==> src/rtl/fpmult_rr_scheduler_pkg.sv <==
// Shared types and helpers for the fixed-point multiplier round-robin scheduler.
// Grant/pointer widths derive from clog2_min1 so NREQ=2 still gets a 1-bit index.
package fpmult_sched_pkg;

  typedef enum logic [1:0] {
    IDLE  = 2'd0,
    ISSUE = 2'd1,
    WAIT  = 2'd2,
    RESP  = 2'd3
  } state_t;

  function automatic int clog2_min1(input int v);
    return (v <= 2) ? 1 : $clog2(v);
  endfunction

endpackage

==> src/rtl/fpmult_rr_scheduler_if.sv <==
// Requester and multiplier handshake bundle of the scheduler.
// master = scheduler view, slave = requesters plus the attached multiplier.
interface fpmult_rr_scheduler_if #(
  parameter int NREQ = 4,
  parameter int n    = 32
);
  logic [NREQ-1:0]   req_val;
  logic [NREQ-1:0]   req_rdy;
  logic [NREQ*n-1:0] req_a;
  logic [NREQ*n-1:0] req_b;
  logic [NREQ-1:0]   resp_val;
  logic [NREQ-1:0]   resp_rdy;
  logic [n-1:0]      resp_c;
  logic              mult_recv_val;
  logic              mult_recv_rdy;
  logic [n-1:0]      mult_a;
  logic [n-1:0]      mult_b;
  logic              mult_send_val;
  logic              mult_send_rdy;
  logic [n-1:0]      mult_c;
  logic              busy;

  modport master (
    input  req_val, req_a, req_b, resp_rdy,
    input  mult_recv_rdy, mult_send_val, mult_c,
    output req_rdy, resp_val, resp_c,
    output mult_recv_val, mult_a, mult_b, mult_send_rdy, busy
  );

  modport slave (
    output req_val, req_a, req_b, resp_rdy,
    output mult_recv_rdy, mult_send_val, mult_c,
    input  req_rdy, resp_val, resp_c,
    input  mult_recv_val, mult_a, mult_b, mult_send_rdy, busy
  );
endinterface

==> src/rtl/fpmult_rr_scheduler_pick.sv <==
// Combinational round-robin picker: first set request at or after i_ptr, wrapping.
// Doubling the request vector turns the wrap into a plain lowest-bit priority encode.
module fpmult_rr_pick #(
  parameter int NREQ = 4,
  parameter int PW   = 2
) (
  input  logic [NREQ-1:0] i_req,
  input  logic [PW-1:0]   i_ptr,
  output logic [NREQ-1:0] o_gnt_oh,
  output logic [PW-1:0]   o_gnt_idx,
  output logic            o_any
);
  logic [2*NREQ-1:0] w_dbl;
  logic [2*NREQ-1:0] w_mask;
  logic [2*NREQ-1:0] w_sel;
  logic [PW-1:0]     w_idx;
  logic [NREQ-1:0]   w_oh;

  assign w_dbl  = {i_req, i_req};
  assign w_mask = ~(((2*NREQ)'(1) << i_ptr) - (2*NREQ)'(1));
  assign w_sel  = w_dbl & w_mask;

  // Descending scan so the last hit kept is the lowest set bit.
  always_comb begin
    w_idx = '0;
    for (int i = 2*NREQ-1; i >= 0; i--) begin
      if (w_sel[i]) begin
        w_idx = PW'((i >= NREQ) ? (i - NREQ) : i);
      end
    end
  end

  always_comb begin
    w_oh = '0;
    if (|i_req) begin
      w_oh[w_idx] = 1'b1;
    end
  end

  assign o_gnt_oh  = w_oh;
  assign o_gnt_idx = w_idx;
  assign o_any     = |i_req;

endmodule

==> src/rtl/fpmult_rr_scheduler.sv <==
// Shares one iterative fixed-point multiplier among NREQ val/rdy requesters, one op at a time.
// Round-robin grant in IDLE; the result returns only to the granted port and is held until taken.
module fpmult_rr_scheduler
  import fpmult_sched_pkg::*;
#(
  parameter int NREQ = 4,
  parameter int n    = 32,
  parameter int d    = 16
) (
  input  logic                   clk,
  input  logic                   reset,
  fpmult_rr_scheduler_if.master  bus
);
  localparam int PW = clog2_min1(NREQ);

  if (NREQ < 2 || d >= n) begin : g_param_chk
    $error("fpmult_rr_scheduler: NREQ must be >= 2 and d < n");
  end

  state_t          r_state;
  logic [PW-1:0]   r_ptr;
  logic [PW-1:0]   r_grant;
  logic [n-1:0]    r_a;
  logic [n-1:0]    r_b;
  logic [n-1:0]    r_c;

  logic [NREQ-1:0] w_gnt_oh;
  logic [PW-1:0]   w_gnt_idx;
  logic            w_any;
  logic [PW-1:0]   w_ptr_nxt;
  logic [NREQ-1:0] w_resp_val;
  logic [n-1:0]    w_req_a [NREQ];
  logic [n-1:0]    w_req_b [NREQ];

  for (genvar gi = 0; gi < NREQ; gi++) begin : g_slice
    assign w_req_a[gi] = bus.req_a[gi*n +: n];
    assign w_req_b[gi] = bus.req_b[gi*n +: n];
  end

  fpmult_rr_pick #(
    .NREQ (NREQ),
    .PW   (PW)
  ) u_pick (
    .i_req     (bus.req_val),
    .i_ptr     (r_ptr),
    .o_gnt_oh  (w_gnt_oh),
    .o_gnt_idx (w_gnt_idx),
    .o_any     (w_any)
  );

  assign w_ptr_nxt = (r_grant == PW'(NREQ-1)) ? '0 : r_grant + PW'(1);

  always_ff @(posedge clk) begin
    if (reset) begin
      r_state <= IDLE;
      r_ptr   <= '0;
      r_grant <= '0;
      r_a     <= '0;
      r_b     <= '0;
      r_c     <= '0;
    end else begin
      case (r_state)
        IDLE: begin
          if (w_any) begin
            r_grant <= w_gnt_idx;
            r_a     <= w_req_a[w_gnt_idx];
            r_b     <= w_req_b[w_gnt_idx];
            r_state <= ISSUE;
          end
        end
        ISSUE: begin
          if (bus.mult_recv_rdy) begin
            r_state <= WAIT;
          end
        end
        WAIT: begin
          if (bus.mult_send_val) begin
            r_c     <= bus.mult_c;
            r_state <= RESP;
          end
        end
        RESP: begin
          // Only the granted port's ready can retire the response.
          if (bus.resp_rdy[r_grant]) begin
            r_ptr   <= w_ptr_nxt;
            r_state <= IDLE;
          end
        end
        default: r_state <= IDLE;
      endcase
    end
  end

  always_comb begin
    w_resp_val = '0;
    if (r_state == RESP) begin
      w_resp_val[r_grant] = 1'b1;
    end
  end

  assign bus.req_rdy       = (r_state == IDLE && !reset) ? w_gnt_oh : '0;
  assign bus.resp_val      = w_resp_val;
  assign bus.resp_c        = r_c;
  assign bus.mult_recv_val = (r_state == ISSUE);
  assign bus.mult_a        = r_a;
  assign bus.mult_b        = r_b;
  assign bus.mult_send_rdy = (r_state == WAIT);
  assign bus.busy          = (r_state != IDLE);

endmodule

==> src/flat_wrapper.sv <==
// flat-port wrapper written by rule: the top's interface ports become plain ports
module fpmult_rr_scheduler_flat import fpmult_sched_pkg::*;
#(
  parameter int NREQ = 4,
  parameter int n    = 32,
  parameter int d    = 16
)
  (clk, reset, bus_req_val, bus_req_a, bus_req_b, bus_resp_rdy, bus_mult_recv_rdy, bus_mult_send_val, bus_mult_c, bus_req_rdy, bus_resp_val, bus_resp_c, bus_mult_recv_val, bus_mult_a, bus_mult_b, bus_mult_send_rdy, bus_busy);
  fpmult_rr_scheduler_if #(.NREQ(NREQ), .n(n)) bus_i ();
  input  logic clk;
  input  logic reset;
  input wire logic [$bits(bus_i.req_val)-1:0] bus_req_val;
  input wire logic [$bits(bus_i.req_a)-1:0] bus_req_a;
  input wire logic [$bits(bus_i.req_b)-1:0] bus_req_b;
  input wire logic [$bits(bus_i.resp_rdy)-1:0] bus_resp_rdy;
  input wire logic [$bits(bus_i.mult_recv_rdy)-1:0] bus_mult_recv_rdy;
  input wire logic [$bits(bus_i.mult_send_val)-1:0] bus_mult_send_val;
  input wire logic [$bits(bus_i.mult_c)-1:0] bus_mult_c;
  output wire logic [$bits(bus_i.req_rdy)-1:0] bus_req_rdy;
  output wire logic [$bits(bus_i.resp_val)-1:0] bus_resp_val;
  output wire logic [$bits(bus_i.resp_c)-1:0] bus_resp_c;
  output wire logic [$bits(bus_i.mult_recv_val)-1:0] bus_mult_recv_val;
  output wire logic [$bits(bus_i.mult_a)-1:0] bus_mult_a;
  output wire logic [$bits(bus_i.mult_b)-1:0] bus_mult_b;
  output wire logic [$bits(bus_i.mult_send_rdy)-1:0] bus_mult_send_rdy;
  output wire logic [$bits(bus_i.busy)-1:0] bus_busy;
  assign bus_i.req_val = bus_req_val;
  assign bus_i.req_a = bus_req_a;
  assign bus_i.req_b = bus_req_b;
  assign bus_i.resp_rdy = bus_resp_rdy;
  assign bus_i.mult_recv_rdy = bus_mult_recv_rdy;
  assign bus_i.mult_send_val = bus_mult_send_val;
  assign bus_i.mult_c = bus_mult_c;
  assign bus_req_rdy = bus_i.req_rdy;
  assign bus_resp_val = bus_i.resp_val;
  assign bus_resp_c = bus_i.resp_c;
  assign bus_mult_recv_val = bus_i.mult_recv_val;
  assign bus_mult_a = bus_i.mult_a;
  assign bus_mult_b = bus_i.mult_b;
  assign bus_mult_send_rdy = bus_i.mult_send_rdy;
  assign bus_busy = bus_i.busy;
  fpmult_rr_scheduler #(.NREQ(NREQ), .n(n), .d(d)) u_core (.clk(clk), .reset(reset), .bus(bus_i));
endmodule
==> config.mk <==
export PLATFORM = asap7
export DESIGN_NAME = fpmult_rr_scheduler_flat
export DESIGN_NICKNAME = d
export VERILOG_FILES = /design/src/rtl/fpmult_rr_scheduler_pkg.sv /design/src/rtl/fpmult_rr_scheduler_if.sv /design/src/rtl/fpmult_rr_scheduler_pick.sv /design/src/rtl/fpmult_rr_scheduler.sv /design/src/flat_wrapper.sv
export SDC_FILE = /design/constraint.sdc
export NUM_CORES = 1
export LEC_CHECK = 0
export BUFFER_PORTS_ARGS = -buffer_cell BUFx2_ASAP7_75t_R
export CORE_ASPECT_RATIO = 0.8
export CORE_UTILIZATION = 48
export CORNER = TC
export DETAILED_ROUTE_END_ITERATION = 7
export PLACE_DENSITY = 0.83
export RECOVER_POWER = 50
export SYNTH_ARGS = -nofsm -noshare
export SYNTH_HDL_FRONTEND = slang
export SYNTH_SLANG_ARGS = --single-unit
==> constraint.sdc <==
# times in ps, capacitances in fF
create_clock -name clk -period 320 [get_ports clk]
set_clock_uncertainty 15 [all_clocks]
set_input_delay 32 -clock clk [delete_from_list [all_inputs] [get_ports clk]]
set_output_delay 32 -clock clk [all_outputs]
set_load 1 [all_outputs]
==> flow_summary.html, run 1 <==
<table>
<tr><th>Metric</th><th>Value</th></tr>
<tr><th colspan="2">Outcome</th></tr>
<tr><td>Status</td><td>finished, violations left</td></tr>
<tr><td>Violations in the final reports</td><td>setup timing</td></tr>
<tr><th colspan="2">Placed design</th></tr>
<tr><td>Count of input and output buffers</td><td>406</td></tr>
<tr><td>Placed wire-length estimate</td><td>2422 um</td></tr>
<tr><td>Last weighted congestion value of the routability-driven placer</td><td>0.6034</td></tr>
<tr><th colspan="2">Final layout</th></tr>
<tr><td>Flip-flop and latch area</td><td>29.76 um2</td></tr>
<tr><td>Area growth from synthesis to layout</td><td>50.62%</td></tr>
<tr><td>Final Net Count</td><td>1721</td></tr>
<tr><td>Fill cells</td><td>962</td></tr>
<tr><td>Ant. Diodes</td><td>0</td></tr>
<tr><td>Combined area of the multi-input logic cells</td><td>57.40 um2</td></tr>
<tr><td>Share of layout cells above drive strength 1</td><td>76.30%</td></tr>
<tr><td>Post-layout utilization of the core</td><td>73.68%</td></tr>
<tr><th colspan="2">Timing</th></tr>
<tr><td>Final count of hold timing violations</td><td>0</td></tr>
<tr><td>Slew HR</td><td>53.01%</td></tr>
<tr><td>Min Clock Period, post-route</td><td>341.3 ps</td></tr>
<tr><td>Final setup vio count</td><td>9</td></tr>
<tr><td>Actual transition at the worst max-transition pin</td><td>150.4 ps</td></tr>
<tr><td>Final setup slack of the worst path</td><td>-21.32 ps</td></tr>
<tr><td>Post-route clock period utilization</td><td>106.7%</td></tr>
<tr><td>Fmax</td><td>2930 MHz</td></tr>
<tr><td>Count of pins over their slew limit</td><td>0</td></tr>
<tr><td>Setup repair after global routing missed its margin</td><td>true</td></tr>
<tr><th colspan="2">Logic synthesis</th></tr>
<tr><td>Count of warnings emitted by yosys</td><td>1</td></tr>
<tr><td>Per-instance average area after synthesis</td><td>0.1215 um2</td></tr>
<tr><td>Post-synthesis cell type count</td><td>27</td></tr>
<tr><td>Sequential share of the synthesized area</td><td>29.78%</td></tr>
<tr><td>Most used DFF post-synth</td><td>DFFHQNx1_ASAP7_75t_R</td></tr>
<tr><td>Netlist Area Pre-Place</td><td>99.89 um2</td></tr>
<tr><td>Gate count after technology mapping</td><td>822</td></tr>
<tr><td>Post-synthesis register bit count</td><td>102</td></tr>
<tr><td>Synth Net Count</td><td>1122</td></tr>
<tr><td>Asr flop ratio synth</td><td>0%</td></tr>
<tr><th colspan="2">Global route</th></tr>
<tr><td>Via count of the first global-routing pass</td><td>10320</td></tr>
<tr><td>Overall Global Routing Usage</td><td>15.95%</td></tr>
<tr><td>First-pass GRT wire length</td><td>5492 um</td></tr>
<tr><td>Congestion Overflow GR</td><td>0</td></tr>
<tr><td>Pin count of the biggest net entering global routing</td><td>66</td></tr>
<tr><th colspan="2">Min path</th></tr>
<tr><td>Worst Hold Path Cells</td><td>4</td></tr>
<tr><td>Path class of the lowest-slack min-delay path</td><td>primary input to register</td></tr>
<tr><th colspan="2">Route</th></tr>
<tr><td>Final routed wire length divided by cell count</td><td>2.471 um</td></tr>
<tr><td>Detailed-route vias per instance</td><td>7.596</td></tr>
<tr><td>Final antenna-violating net count</td><td>0</td></tr>
<tr><td>Drt total wl</td><td>3756 um</td></tr>
<tr><td>Total number of vias</td><td>11550</td></tr>
<tr><td>Drc violations</td><td>0</td></tr>
<tr><td>Initial DRC count</td><td>326</td></tr>
<tr><td>Drt first pass iters</td><td>4</td></tr>
<tr><th colspan="2">Run</th></tr>
<tr><td>Number of max-capacitance violations reported</td><td>0</td></tr>
<tr><th colspan="2">Clock network</th></tr>
<tr><td>Clock Latency Late Sink</td><td>72 ps</td></tr>
<tr><td>H-tree depth</td><td>3</td></tr>
<tr><td>CTS Buffer Depth</td><td>2</td></tr>
<tr><td>CTS clk-pin slew, worst paths</td><td>40 ps</td></tr>
<tr><td>CTS tree</td><td>done</td></tr>
<tr><td>Clock root cell</td><td>BUFx4_ASAP7_75t_R</td></tr>
<tr><td>CTS buffer count</td><td>9</td></tr>
<tr><td>Sink count of the clock tree</td><td>102</td></tr>
<tr><th colspan="2">Pwr</th></tr>
<tr><td>Power density over cell area</td><td>8193 mW/mm2</td></tr>
<tr><td>Power after layout</td><td>1.233 mW</td></tr>
<tr><td>Static Leakage</td><td>139.8 nW</td></tr>
<tr><td>Max VDD drop</td><td>4.404 mV</td></tr>
<tr><th colspan="2">Floorplanning</th></tr>
<tr><td>Number of placement rows</td><td>47</td></tr>
<tr><td>Width of the chip</td><td>18.13 um</td></tr>
<tr><td>Core ar.</td><td>204.2 um2</td></tr>
<tr><td>Effective utilization at floorplan</td><td>48.92%</td></tr>
<tr><td>I/O pin count</td><td>407</td></tr>
<tr><td>Die Footprint</td><td>270.1 um2</td></tr>
<tr><td>Die Span Y</td><td>14.90 um</td></tr>
<tr><th colspan="2">Critical path</th></tr>
<tr><td>Start-to-end type of the worst setup path</td><td>register to output pin</td></tr>
<tr><td>Kind of end point of the critical path</td><td>output pin</td></tr>
<tr><td>Worst EP arrival</td><td>294 ps</td></tr>
<tr><td>Required time at the endpoint of the critical path</td><td>273 ps</td></tr>
<tr><td>Crit path launch type</td><td>register</td></tr>
<tr><td>Worst reg2reg path depth</td><td>7</td></tr>
<tr><td>Largest driver fanout on the critical path</td><td>5</td></tr>
</table>
==> report_power, final <==
part / switching [mW] / internal (mW)
combinational: 0.213 / 0.317
clock: 0.172 / 0.0753
sequential: 0.0176 / 0.437
total: 0.403 / 0.830
==> through the flow <==
stage | setup slack [ps] | cells | setup TNS, ps | hold WS [ps] | instance area [um2]
finish | -21.32 | 1520 | -54.02 | 3.668 | 150.5
global route | -29.49 | 1520 | -202.4 | 0.3203 | 150.5
CTS | -19.39 | 1502 | -48.37 | 0.04045 | 148.8
detailed placement | 17.13 | 1253 | 0 | 52.82 | 127.2
global placement | 17.81 | 1253 | 0 | 52.66 | 127.2
floorplan | 51.95 | 822 | 0 | 36.40 | 99.89
==> metal layers <==
layer | wire [um] | track usage (%)
M7 | 0 | 0
M6 | 0 | 0
M5 | 296 | 7.404
M4 | 626 | 6.049
M3 | 1727 | 30.92
M2 | 1106 | 33.77
==> worst max-delay path, cell delays in order, from the launching register on <==
cell                  delay [ps]
DFFHQNx2_ASAP7_75t_R          80
BUFx6f_ASAP7_75t_R            27
AO21x2_ASAP7_75t_R            26
OAI21x1_ASAP7_75t_R           12
AO32x2_ASAP7_75t_R            32
AND3x1_ASAP7_75t_R            26
BUFx3_ASAP7_75t_R             19
==> state kept, by name (all words and copies together), names as in the netlist <==
signal,cells
u_core.bus.mult_a,32
u_core.bus.mult_b,32
u_core.bus.resp_c,32
u_core.r_grant,2
u_core.r_ptr,2
u_core.r_state,2
==> path summary, 6_finish.rpt <==
check,to,startpoint,slack [ps]
worst max-delay path,bus_req_rdy[0],u_core.r_ptr[0]$_SDFFE_PP0P_,-21
worst min-delay path,u_core.bus.resp_c[28]$_SDFFE_PP0P_,bus_mult_c[28],4
worst max register to register,u_core.bus.mult_b[28]$_SDFFE_PP0P_,u_core.r_ptr[0]$_SDFFE_PP0P_,-2
worst min register to register,u_core.bus.mult_a[18]$_SDFFE_PP0P_,u_core.bus.mult_a[18]$_SDFFE_PP0P_,66
==> layout by cell type (no fill, tap or decap), drive strengths merged <==
master	Yosys	final
AND4	1	1
BUF	96	693
CKINVDC	0	7
AO22	1	1
DFFHQN	102	102
AO221	65	65
AND3	6	6
OR2	3	3
INV	110	110
AOI221	1	1
XOR2	1	1
OA211	170	170
OR3	2	2
AO32	1	1
AND2	6	6
NOR2	3	3
NAND2	43	43
OAI21	3	3
AO21	8	8
OR4	2	2
OA21	197	197
NAND3	1	1
==> final cells by class <==
| class | count | area share, % |
|---|---|---|
| Sequential cell | 102 | 19.78 |
| Timing Repair Buffer | 684 | 34.70 |
| Inverter | 110 | 3.227 |
| Tap cell | 94 | 1.822 |
| Clock inverter | 7 | 1.706 |
| Multi-Input combinational cell | 514 | 38.15 |
| Clock buffer | 9 | 0.6105 |
==> cells in the mapped netlist (all sizes together) (6+ instances only) <==
cell type,number,area share (%)
AND2,6,0.53
AND3,6,0.54
AO21,8,0.70
AO221,65,9.5
BUF,96,8.1
DFFHQN,102,30
INV,110,4.8
NAND2,43,3.9
OA21,197,20
OA211,170,20
==> cells by family (layout without fill, tap and decap cells) <==
kind of cell / after synthesis / after routing / share of synthesized area, %
AO/OA/AOI/OAI: 446 / 446 / 50.97
buffers and inverters: 206 / 810 / 12.98
AND/OR/NAND/NOR: 67 / 67 / 6.116
flip-flops: 102 / 102 / 29.78
XOR/XNOR: 1 / 1 / 0.1606
==> repair_timing <==
action                                  in CTS  in global routing
pin swaps                                    6                  7
gates resized for setup                     22                  9
endpoints found under the setup margin       4                 58
hold buffers                               216                 13
hold endpoints to repair                    98                 13
setup buffers                               15                  4
gates cloned                                 2                  1
Note: power is estimated with default switching activity, not from simulation.
==> run 2, diff against run 1 <==
- GPL_TIMING_DRIVEN: not set -> 0
- SLEW_MARGIN: not set -> 20
==> flow_summary.html, run 2 (synthesis results as in run 1) <==
<table>
<tr><th>Metric</th><th>Value</th></tr>
<tr><th colspan="2">Final layout</th></tr>
<tr><td>Commonest cells after routing, fill and taps aside</td><td>BUFx2_ASAP7_75t_R (674), OA21x2_ASAP7_75t_R (197), OA211x2_ASAP7_75t_R (170)</td></tr>
<tr><td>Area growth from synthesis to layout</td><td>51.52%</td></tr>
<tr><td>Number of non-filler instances in the completed layout</td><td>1556</td></tr>
<tr><td>Ant. Diodes</td><td>0</td></tr>
<tr><td>Share of layout cells above drive strength 1</td><td>76.68%</td></tr>
<tr><td>Final Net Count</td><td>1757</td></tr>
<tr><td>Commonest non-fill, non-tap cell in the layout</td><td>BUFx2_ASAP7_75t_R</td></tr>
<tr><th colspan="2">Timing</th></tr>
<tr><td>Setup repair after global routing missed its margin</td><td>true</td></tr>
<tr><td>Min Clock Period, post-route</td><td>324.5 ps</td></tr>
<tr><td>Final setup vio count</td><td>1</td></tr>
<tr><td>Fmax</td><td>3081 MHz</td></tr>
<tr><td>Actual transition at the worst max-transition pin</td><td>60.78 ps</td></tr>
<tr><td>Count of pins over their slew limit</td><td>0</td></tr>
<tr><td>Final count of hold timing violations</td><td>0</td></tr>
<tr><td>Final setup slack of the worst path</td><td>-4.529 ps</td></tr>
<tr><td>Slew HR</td><td>81.01%</td></tr>
<tr><td>Post-route clock period utilization</td><td>101.4%</td></tr>
<tr><th colspan="2">Floorplanning</th></tr>
<tr><td>Die Span Y</td><td>14.90 um</td></tr>
<tr><td>Core ar.</td><td>204.2 um2</td></tr>
<tr><td>Width of the chip</td><td>18.13 um</td></tr>
<tr><td>I/O pin count</td><td>407</td></tr>
<tr><td>Number of placement rows</td><td>47</td></tr>
<tr><td>Die Footprint</td><td>270.1 um2</td></tr>
<tr><td>Effective utilization at floorplan</td><td>48.92%</td></tr>
<tr><th colspan="2">Route</th></tr>
<tr><td>Highest routing layer actually used</td><td>M5</td></tr>
<tr><td>Drt total wl</td><td>3758 um</td></tr>
<tr><td>Final routed wire length divided by cell count</td><td>2.415 um</td></tr>
<tr><td>Drc violations</td><td>0</td></tr>
<tr><td>M3 wire length</td><td>1617 um</td></tr>
<tr><td>Total number of vias</td><td>11500</td></tr>
<tr><td>Drt first pass iters</td><td>4</td></tr>
<tr><td>Initial DRC count</td><td>315</td></tr>
<tr><td>Final antenna-violating net count</td><td>0</td></tr>
<tr><td>Detailed-route vias per instance</td><td>7.391</td></tr>
<tr><td>Routed length on M4</td><td>596 um</td></tr>
<tr><td>M2 layer wirelength in the final routing</td><td>1218 um</td></tr>
<tr><th colspan="2">Placed design</th></tr>
<tr><td>Pre-CTS setup slack</td><td>12.02 ps</td></tr>
<tr><td>Count of input and output buffers</td><td>405</td></tr>
<tr><td>Placed cell count</td><td>1321</td></tr>
<tr><td>Last weighted congestion value of the routability-driven placer</td><td>0.6090</td></tr>
<tr><td>Placed wire-length estimate</td><td>2728 um</td></tr>
<tr><th colspan="2">Pwr</th></tr>
<tr><td>Max VDD drop</td><td>4.026 mV</td></tr>
<tr><td>Power after layout</td><td>1.216 mW</td></tr>
<tr><td>Static Leakage</td><td>140.0 nW</td></tr>
<tr><td>Power density over cell area</td><td>8033 mW/mm2</td></tr>
<tr><th colspan="2">Clock network</th></tr>
<tr><td>Sink count of the clock tree</td><td>102</td></tr>
<tr><td>Clock root cell</td><td>BUFx4_ASAP7_75t_R</td></tr>
<tr><td>H-tree depth</td><td>3</td></tr>
<tr><td>CTS clk-pin slew, worst paths</td><td>37 ps</td></tr>
<tr><td>CTS Buffer Depth</td><td>2</td></tr>
<tr><td>CTS tree</td><td>done</td></tr>
<tr><td>Clock Latency Late Sink</td><td>71 ps</td></tr>
<tr><td>CTS buffer count</td><td>9</td></tr>
<tr><th colspan="2">Critical path</th></tr>
<tr><td>Start-to-end type of the worst setup path</td><td>register to output pin</td></tr>
<tr><td>Required time at the endpoint of the critical path</td><td>273 ps</td></tr>
<tr><td>Worst EP arrival</td><td>278 ps</td></tr>
<tr><td>Largest driver fanout on the critical path</td><td>6</td></tr>
<tr><td>Library cell appearing most often on the critical path</td><td>BUFx6f_ASAP7_75t_R</td></tr>
<tr><td>Cell type of the slowest stage on the worst timing path</td><td>DFFHQNx1_ASAP7_75t_R</td></tr>
<tr><td>Kind of end point of the critical path</td><td>output pin</td></tr>
<tr><td>Number of buffer and inverter stages on the critical path</td><td>3</td></tr>
<tr><td>Crit path launch type</td><td>register</td></tr>
<tr><td>Slowest stage delay, CP</td><td>63 ps</td></tr>
<tr><td>Cells along the critical path</td><td>BUFx6f &gt; BUFx6f &gt; AND2x4 &gt; OA211x2 &gt; AND2x2 &gt; BUFx3</td></tr>
<tr><td>Cell class contributing the biggest share of worst-path delay</td><td>buffers and inverters</td></tr>
<tr><th colspan="2">Global route</th></tr>
<tr><td>Overall Global Routing Usage</td><td>16.07%</td></tr>
<tr><td>Congestion Overflow GR</td><td>0</td></tr>
<tr><td>First-pass GRT wire length</td><td>5485 um</td></tr>
<tr><td>Pin count of the biggest net entering global routing</td><td>21</td></tr>
<tr><td>Via count of the first global-routing pass</td><td>10690</td></tr>
<tr><th colspan="2">Run</th></tr>
<tr><td>Number of max-capacitance violations reported</td><td>0</td></tr>
<tr><th colspan="2">Outcome</th></tr>
<tr><td>Violations in the final reports</td><td>setup timing</td></tr>
<tr><td>Status</td><td>finished, violations left</td></tr>
<tr><th colspan="2">Min path</th></tr>
<tr><td>Path class of the lowest-slack min-delay path</td><td>primary input to register</td></tr>
</table>
run 2: changes by cell type in the layout (fill, tap and decap cells not counted), sizes merged:
cell / change
CKINVDC: -3
BUF: +36
INV: +3
run 2: through the flow:
stage	hold WS, ps	util [%]	TNS [ps]	instance area (um2)
after CTS	0.2316	73.47	-9.240	150.0
final	4.221	74.12	-4.529	151.4
after detailed placement	52.92	64.72	0	132.2
after global placement	52.67	64.72	0	132.2
after global routing	0.04079	74.12	-39.56	151.4
after floorplan	36.40	-	0	99.89
run 2: layer usage:
layer,up-vias,global-route usage [%]
M7,-,0
M6,0,0
M5,0,8.073
M4,279,7.059
M3,1089,29.66
M2,5833,34.40
M1,4299,-
run 2: report_power, final:
part | internal, mW | switching, mW
clock | 0.0688 | 0.155
combinational | 0.320 | 0.219
sequential | 0.438 | 0.0144
total | 0.826 | 0.389
run 2: what timing repair did:
| item | CTS | global route |
|---|---|---|
| setup buffers | 13 | 2 |
| hold buffers | 195 | 12 |
| endpoints found under the hold margin | 98 | 11 |
| endpoints found under the setup margin | 3 | 54 |
| gates resized for setup | 9 | 9 |
| pin swaps | 5 | 4 |
run 2: worst reg2reg max path: stages (launching register included):
cell and delay, ps:
DFFHQNx1_ASAP7_75t_R 64, BUFx6f_ASAP7_75t_R 26, BUFx6f_ASAP7_75t_R 18, AND2x4_ASAP7_75t_R 17
OA211x2_ASAP7_75t_R 31, BUFx3_ASAP7_75t_R 34, BUFx2_ASAP7_75t_R 39, AO221x1_ASAP7_75t_R 35
OA21x2_ASAP7_75t_R 23
run 2: layout make-up:
type	instances	area (um2)
Tap cell	94	2.741
Clock buffer	9	0.9185
Inverter	110	4.884
Sequential cell	102	29.74
Fill cell	1047	52.85
Timing Repair Buffer	627	46.06
Multi-Input combinational cell	514	57.43
Clock inverter	7	1.604
Buffer	93	7.975
run 2: final timing paths:
check	to	slack, ps	cells past startpoint	start
worst max-delay path	bus_req_rdy[2]	-5	6	u_core.r_ptr[1]$_SDFFE_PP0P_
worst min-delay path	u_core.bus.mult_a[27]$_SDFFE_PP0P_	4	4	bus_req_a[123]
worst max register to register	u_core.bus.mult_b[3]$_SDFFE_PP0P_	6	8	u_core.r_ptr[1]$_SDFFE_PP0P_
worst min register to register	u_core.bus.mult_b[0]$_SDFFE_PP0P_	66	3	u_core.bus.mult_b[0]$_SDFFE_PP0P_
==> run 3, diff against run 2 <==
==> constraint.sdc (replaced) <==
# times in ps, capacitances in fF
create_clock -name clk -period 320 [get_ports clk]
set_clock_uncertainty 15 [all_clocks]
set_input_delay 64 -clock clk [delete_from_list [all_inputs] [get_ports clk]]
set_output_delay 64 -clock clk [all_outputs]
set_load 1 [all_outputs]
==> flow_summary.html, run 3 (synthesis results as in run 1) <==
<table>
<tr><th>Metric</th><th>Value</th></tr>
<tr><th colspan="2">Critical path</th></tr>
<tr><td>Number of buffer and inverter stages on the critical path</td><td>3</td></tr>
<tr><td>Cell class contributing the biggest share of worst-path delay</td><td>buffers and inverters</td></tr>
<tr><td>Instance count on the critical path</td><td>6</td></tr>
<tr><td>Largest driver fanout on the critical path</td><td>6</td></tr>
<tr><td>Worst EP arrival</td><td>276 ps</td></tr>
<tr><td>Slowest stage delay, CP</td><td>63 ps</td></tr>
<tr><td>Critical register-to-register path endpoint</td><td>u_core.bus.mult_b[3]$_SDFFE_PP0P_</td></tr>
<tr><td>Cell type of the slowest stage on the worst timing path</td><td>DFFHQNx1_ASAP7_75t_R</td></tr>
<tr><td>Library cell appearing most often on the critical path</td><td>BUFx6f_ASAP7_75t_R</td></tr>
<tr><td>RR Startpoint</td><td>u_core.r_ptr[1]$_SDFFE_PP0P_</td></tr>
<tr><td>Worst reg2reg path depth</td><td>8</td></tr>
<tr><td>Required time at the endpoint of the critical path</td><td>241 ps</td></tr>
<tr><td>Cells along the critical path</td><td>BUFx6f &gt; BUFx6f &gt; AND2x4 &gt; OA211x2 &gt; AND2x2 &gt; BUFx3</td></tr>
<tr><td>Register-to-Register Setup Slack</td><td>4 ps</td></tr>
<tr><td>Kind of end point of the critical path</td><td>output pin</td></tr>
<tr><td>Start-to-end type of the worst setup path</td><td>register to output pin</td></tr>
<tr><td>Crit path launch type</td><td>register</td></tr>
<tr><th colspan="2">Clock network</th></tr>
<tr><td>Sink count of the clock tree</td><td>102</td></tr>
<tr><td>CTS buffer count</td><td>9</td></tr>
<tr><td>Clock root cell</td><td>BUFx4_ASAP7_75t_R</td></tr>
<tr><td>CTS clk-pin slew, worst paths</td><td>37 ps</td></tr>
<tr><td>CTS Buffer Depth</td><td>2</td></tr>
<tr><td>H-tree depth</td><td>3</td></tr>
<tr><td>Clock Latency Late Sink</td><td>71 ps</td></tr>
<tr><td>CTS tree</td><td>done</td></tr>
<tr><th colspan="2">Pwr</th></tr>
<tr><td>Power after layout</td><td>1.168 mW</td></tr>
<tr><td>Power density over cell area</td><td>8489 mW/mm2</td></tr>
<tr><td>Max VDD drop</td><td>3.732 mV</td></tr>
<tr><td>Static Leakage</td><td>127.6 nW</td></tr>
<tr><th colspan="2">Timing</th></tr>
<tr><td>Final setup slack of the worst path</td><td>-34.94 ps</td></tr>
<tr><td>Actual transition at the worst max-transition pin</td><td>58.49 ps</td></tr>
<tr><td>Final setup vio count</td><td>4</td></tr>
<tr><td>Setup repair after global routing missed its margin</td><td>true</td></tr>
<tr><td>Fmax</td><td>2817 MHz</td></tr>
<tr><td>Final count of hold timing violations</td><td>0</td></tr>
<tr><td>Slew HR</td><td>81.72%</td></tr>
<tr><td>Final sum of negative setup slack</td><td>-124.5 ps</td></tr>
<tr><td>Min Clock Period, post-route</td><td>354.9 ps</td></tr>
<tr><td>Count of pins over their slew limit</td><td>0</td></tr>
<tr><td>Post-route clock period utilization</td><td>110.9%</td></tr>
<tr><th colspan="2">Route</th></tr>
<tr><td>Drt first pass iters</td><td>5</td></tr>
<tr><td>Initial DRC count</td><td>351</td></tr>
<tr><td>M2 layer wirelength in the final routing</td><td>1142 um</td></tr>
<tr><td>Drc violations</td><td>0</td></tr>
<tr><td>Final routed wire length divided by cell count</td><td>2.563 um</td></tr>
<tr><td>Detailed-route vias per instance</td><td>7.664</td></tr>
<tr><td>Final antenna-violating net count</td><td>0</td></tr>
<tr><td>Total number of vias</td><td>10460</td></tr>
<tr><td>Drt total wl</td><td>3499 um</td></tr>
<tr><td>Routed length on M4</td><td>599 um</td></tr>
<tr><td>M3 wire length</td><td>1437 um</td></tr>
<tr><th colspan="2">Min path</th></tr>
<tr><td>Worst Hold Endpoint</td><td>u_core.bus.resp_c[18]$_SDFFE_PP0P_</td></tr>
<tr><td>Worst min-delay path startpoint</td><td>bus_mult_c[18]</td></tr>
<tr><td>Worst Hold Path Cells</td><td>2</td></tr>
<tr><td>Path class of the lowest-slack min-delay path</td><td>primary input to register</td></tr>
<tr><th colspan="2">Global route</th></tr>
<tr><td>First-pass GRT wire length</td><td>5049 um</td></tr>
<tr><td>Congestion Overflow GR</td><td>0</td></tr>
<tr><td>Pin count of the biggest net entering global routing</td><td>21</td></tr>
<tr><td>Overall Global Routing Usage</td><td>14.90%</td></tr>
<tr><td>Via count of the first global-routing pass</td><td>9461</td></tr>
<tr><th colspan="2">Floorplanning</th></tr>
<tr><td>Effective utilization at floorplan</td><td>48.92%</td></tr>
<tr><td>Number of placement rows</td><td>47</td></tr>
<tr><td>I/O pin count</td><td>407</td></tr>
<tr><td>Die Span Y</td><td>14.90 um</td></tr>
<tr><td>Width of the chip</td><td>18.13 um</td></tr>
<tr><td>Die Footprint</td><td>270.1 um2</td></tr>
<tr><td>Core ar.</td><td>204.2 um2</td></tr>
<tr><th colspan="2">Placed design</th></tr>
<tr><td>Count of input and output buffers</td><td>405</td></tr>
<tr><td>Placed wire-length estimate</td><td>2728 um</td></tr>
<tr><td>Last weighted congestion value of the routability-driven placer</td><td>0.6090</td></tr>
<tr><th colspan="2">Run</th></tr>
<tr><td>Number of max-capacitance violations reported</td><td>0</td></tr>
<tr><th colspan="2">Outcome</th></tr>
<tr><td>Status</td><td>finished, violations left</td></tr>
<tr><td>Violations in the final reports</td><td>setup timing</td></tr>
<tr><th colspan="2">Final layout</th></tr>
<tr><td>Ant. Diodes</td><td>0</td></tr>
<tr><td>Fill cells</td><td>1214</td></tr>
<tr><td>Share of layout cells above drive strength 1</td><td>73.25%</td></tr>
<tr><td>Final Net Count</td><td>1566</td></tr>
<tr><td>Area growth from synthesis to layout</td><td>37.78%</td></tr>
<tr><td>Commonest non-fill, non-tap cell in the layout</td><td>BUFx2_ASAP7_75t_R</td></tr>
<tr><td>Commonest cells after routing, fill and taps aside</td><td>BUFx2_ASAP7_75t_R (479), OA21x2_ASAP7_75t_R (197), OA211x2_ASAP7_75t_R (170)</td></tr>
</table>
run 3: area by class of cell:
class / instances / area, um2 / area share [%]
tap: 94 / 2.741 / 1.992
clock buffer: 9 / 0.9185 / 0.6674
timing repair buffer: 436 / 32.15 / 23.36
clock inverter: 7 / 1.604 / 1.165
multi-input combinational: 514 / 57.43 / 41.73
inverter: 110 / 4.899 / 3.560
sequential: 102 / 29.74 / 21.61
buffer: 93 / 8.136 / 5.912
run 3: timing repair:
action                                 CTS  global route
setup endpoints to repair                4            69
gates resized for setup                 17            10
pin swaps                                6             3
setup buffers                           14             0
cloned                                   0             1
endpoints found under the hold margin    0            17
hold buffers                             0            17
run 3: power by group:
group	total [mW]	switching, mW	internal [mW]
Clock	0.225	0.156	0.0689
Combinational	0.491	0.205	0.286
Sequential	0.452	0.0141	0.438
run 3: layer usage:
layer	up-vias	global-route usage (%)	part of all wire (%)
M2	5252	33.16	33
M7	-	0	0
M3	1015	25.88	41
M1	3917	-	-
M4	275	6.722	17
M6	0	0	0
M5	2	8.073	9.1
run 3: per-stage QoR:
stage	cell area (um2)	std cells	setup WS (ps)	hold slack [ps]	util (%)
after global routing	137.6	1365	-42.76	0.1116	67.39
after CTS	136.1	1348	-35.19	2.805	66.65
after global placement	132.2	1321	-34.07	66.62	64.72
after floorplan	99.89	822	26.75	66.12	-
after detailed placement	132.2	1321	-37.15	66.52	64.72
final	137.6	1365	-34.94	4.588	67.39
run 3: worst max-delay path by stage:
stage,from,endpoint
floorplan,u_core.r_ptr[1]$_SDFFE_PP0P_,bus_req_rdy[3]
global placement,bus_req_val[3],bus_req_rdy[0]
detailed placement,bus_req_val[3],bus_req_rdy[0]
CTS,u_core.r_ptr[1]$_SDFFE_PP0P_,bus_req_rdy[2]
global route,u_core.r_ptr[1]$_SDFFE_PP0P_,bus_req_rdy[2]
finish,u_core.r_ptr[1]$_SDFFE_PP0P_,bus_req_rdy[2]
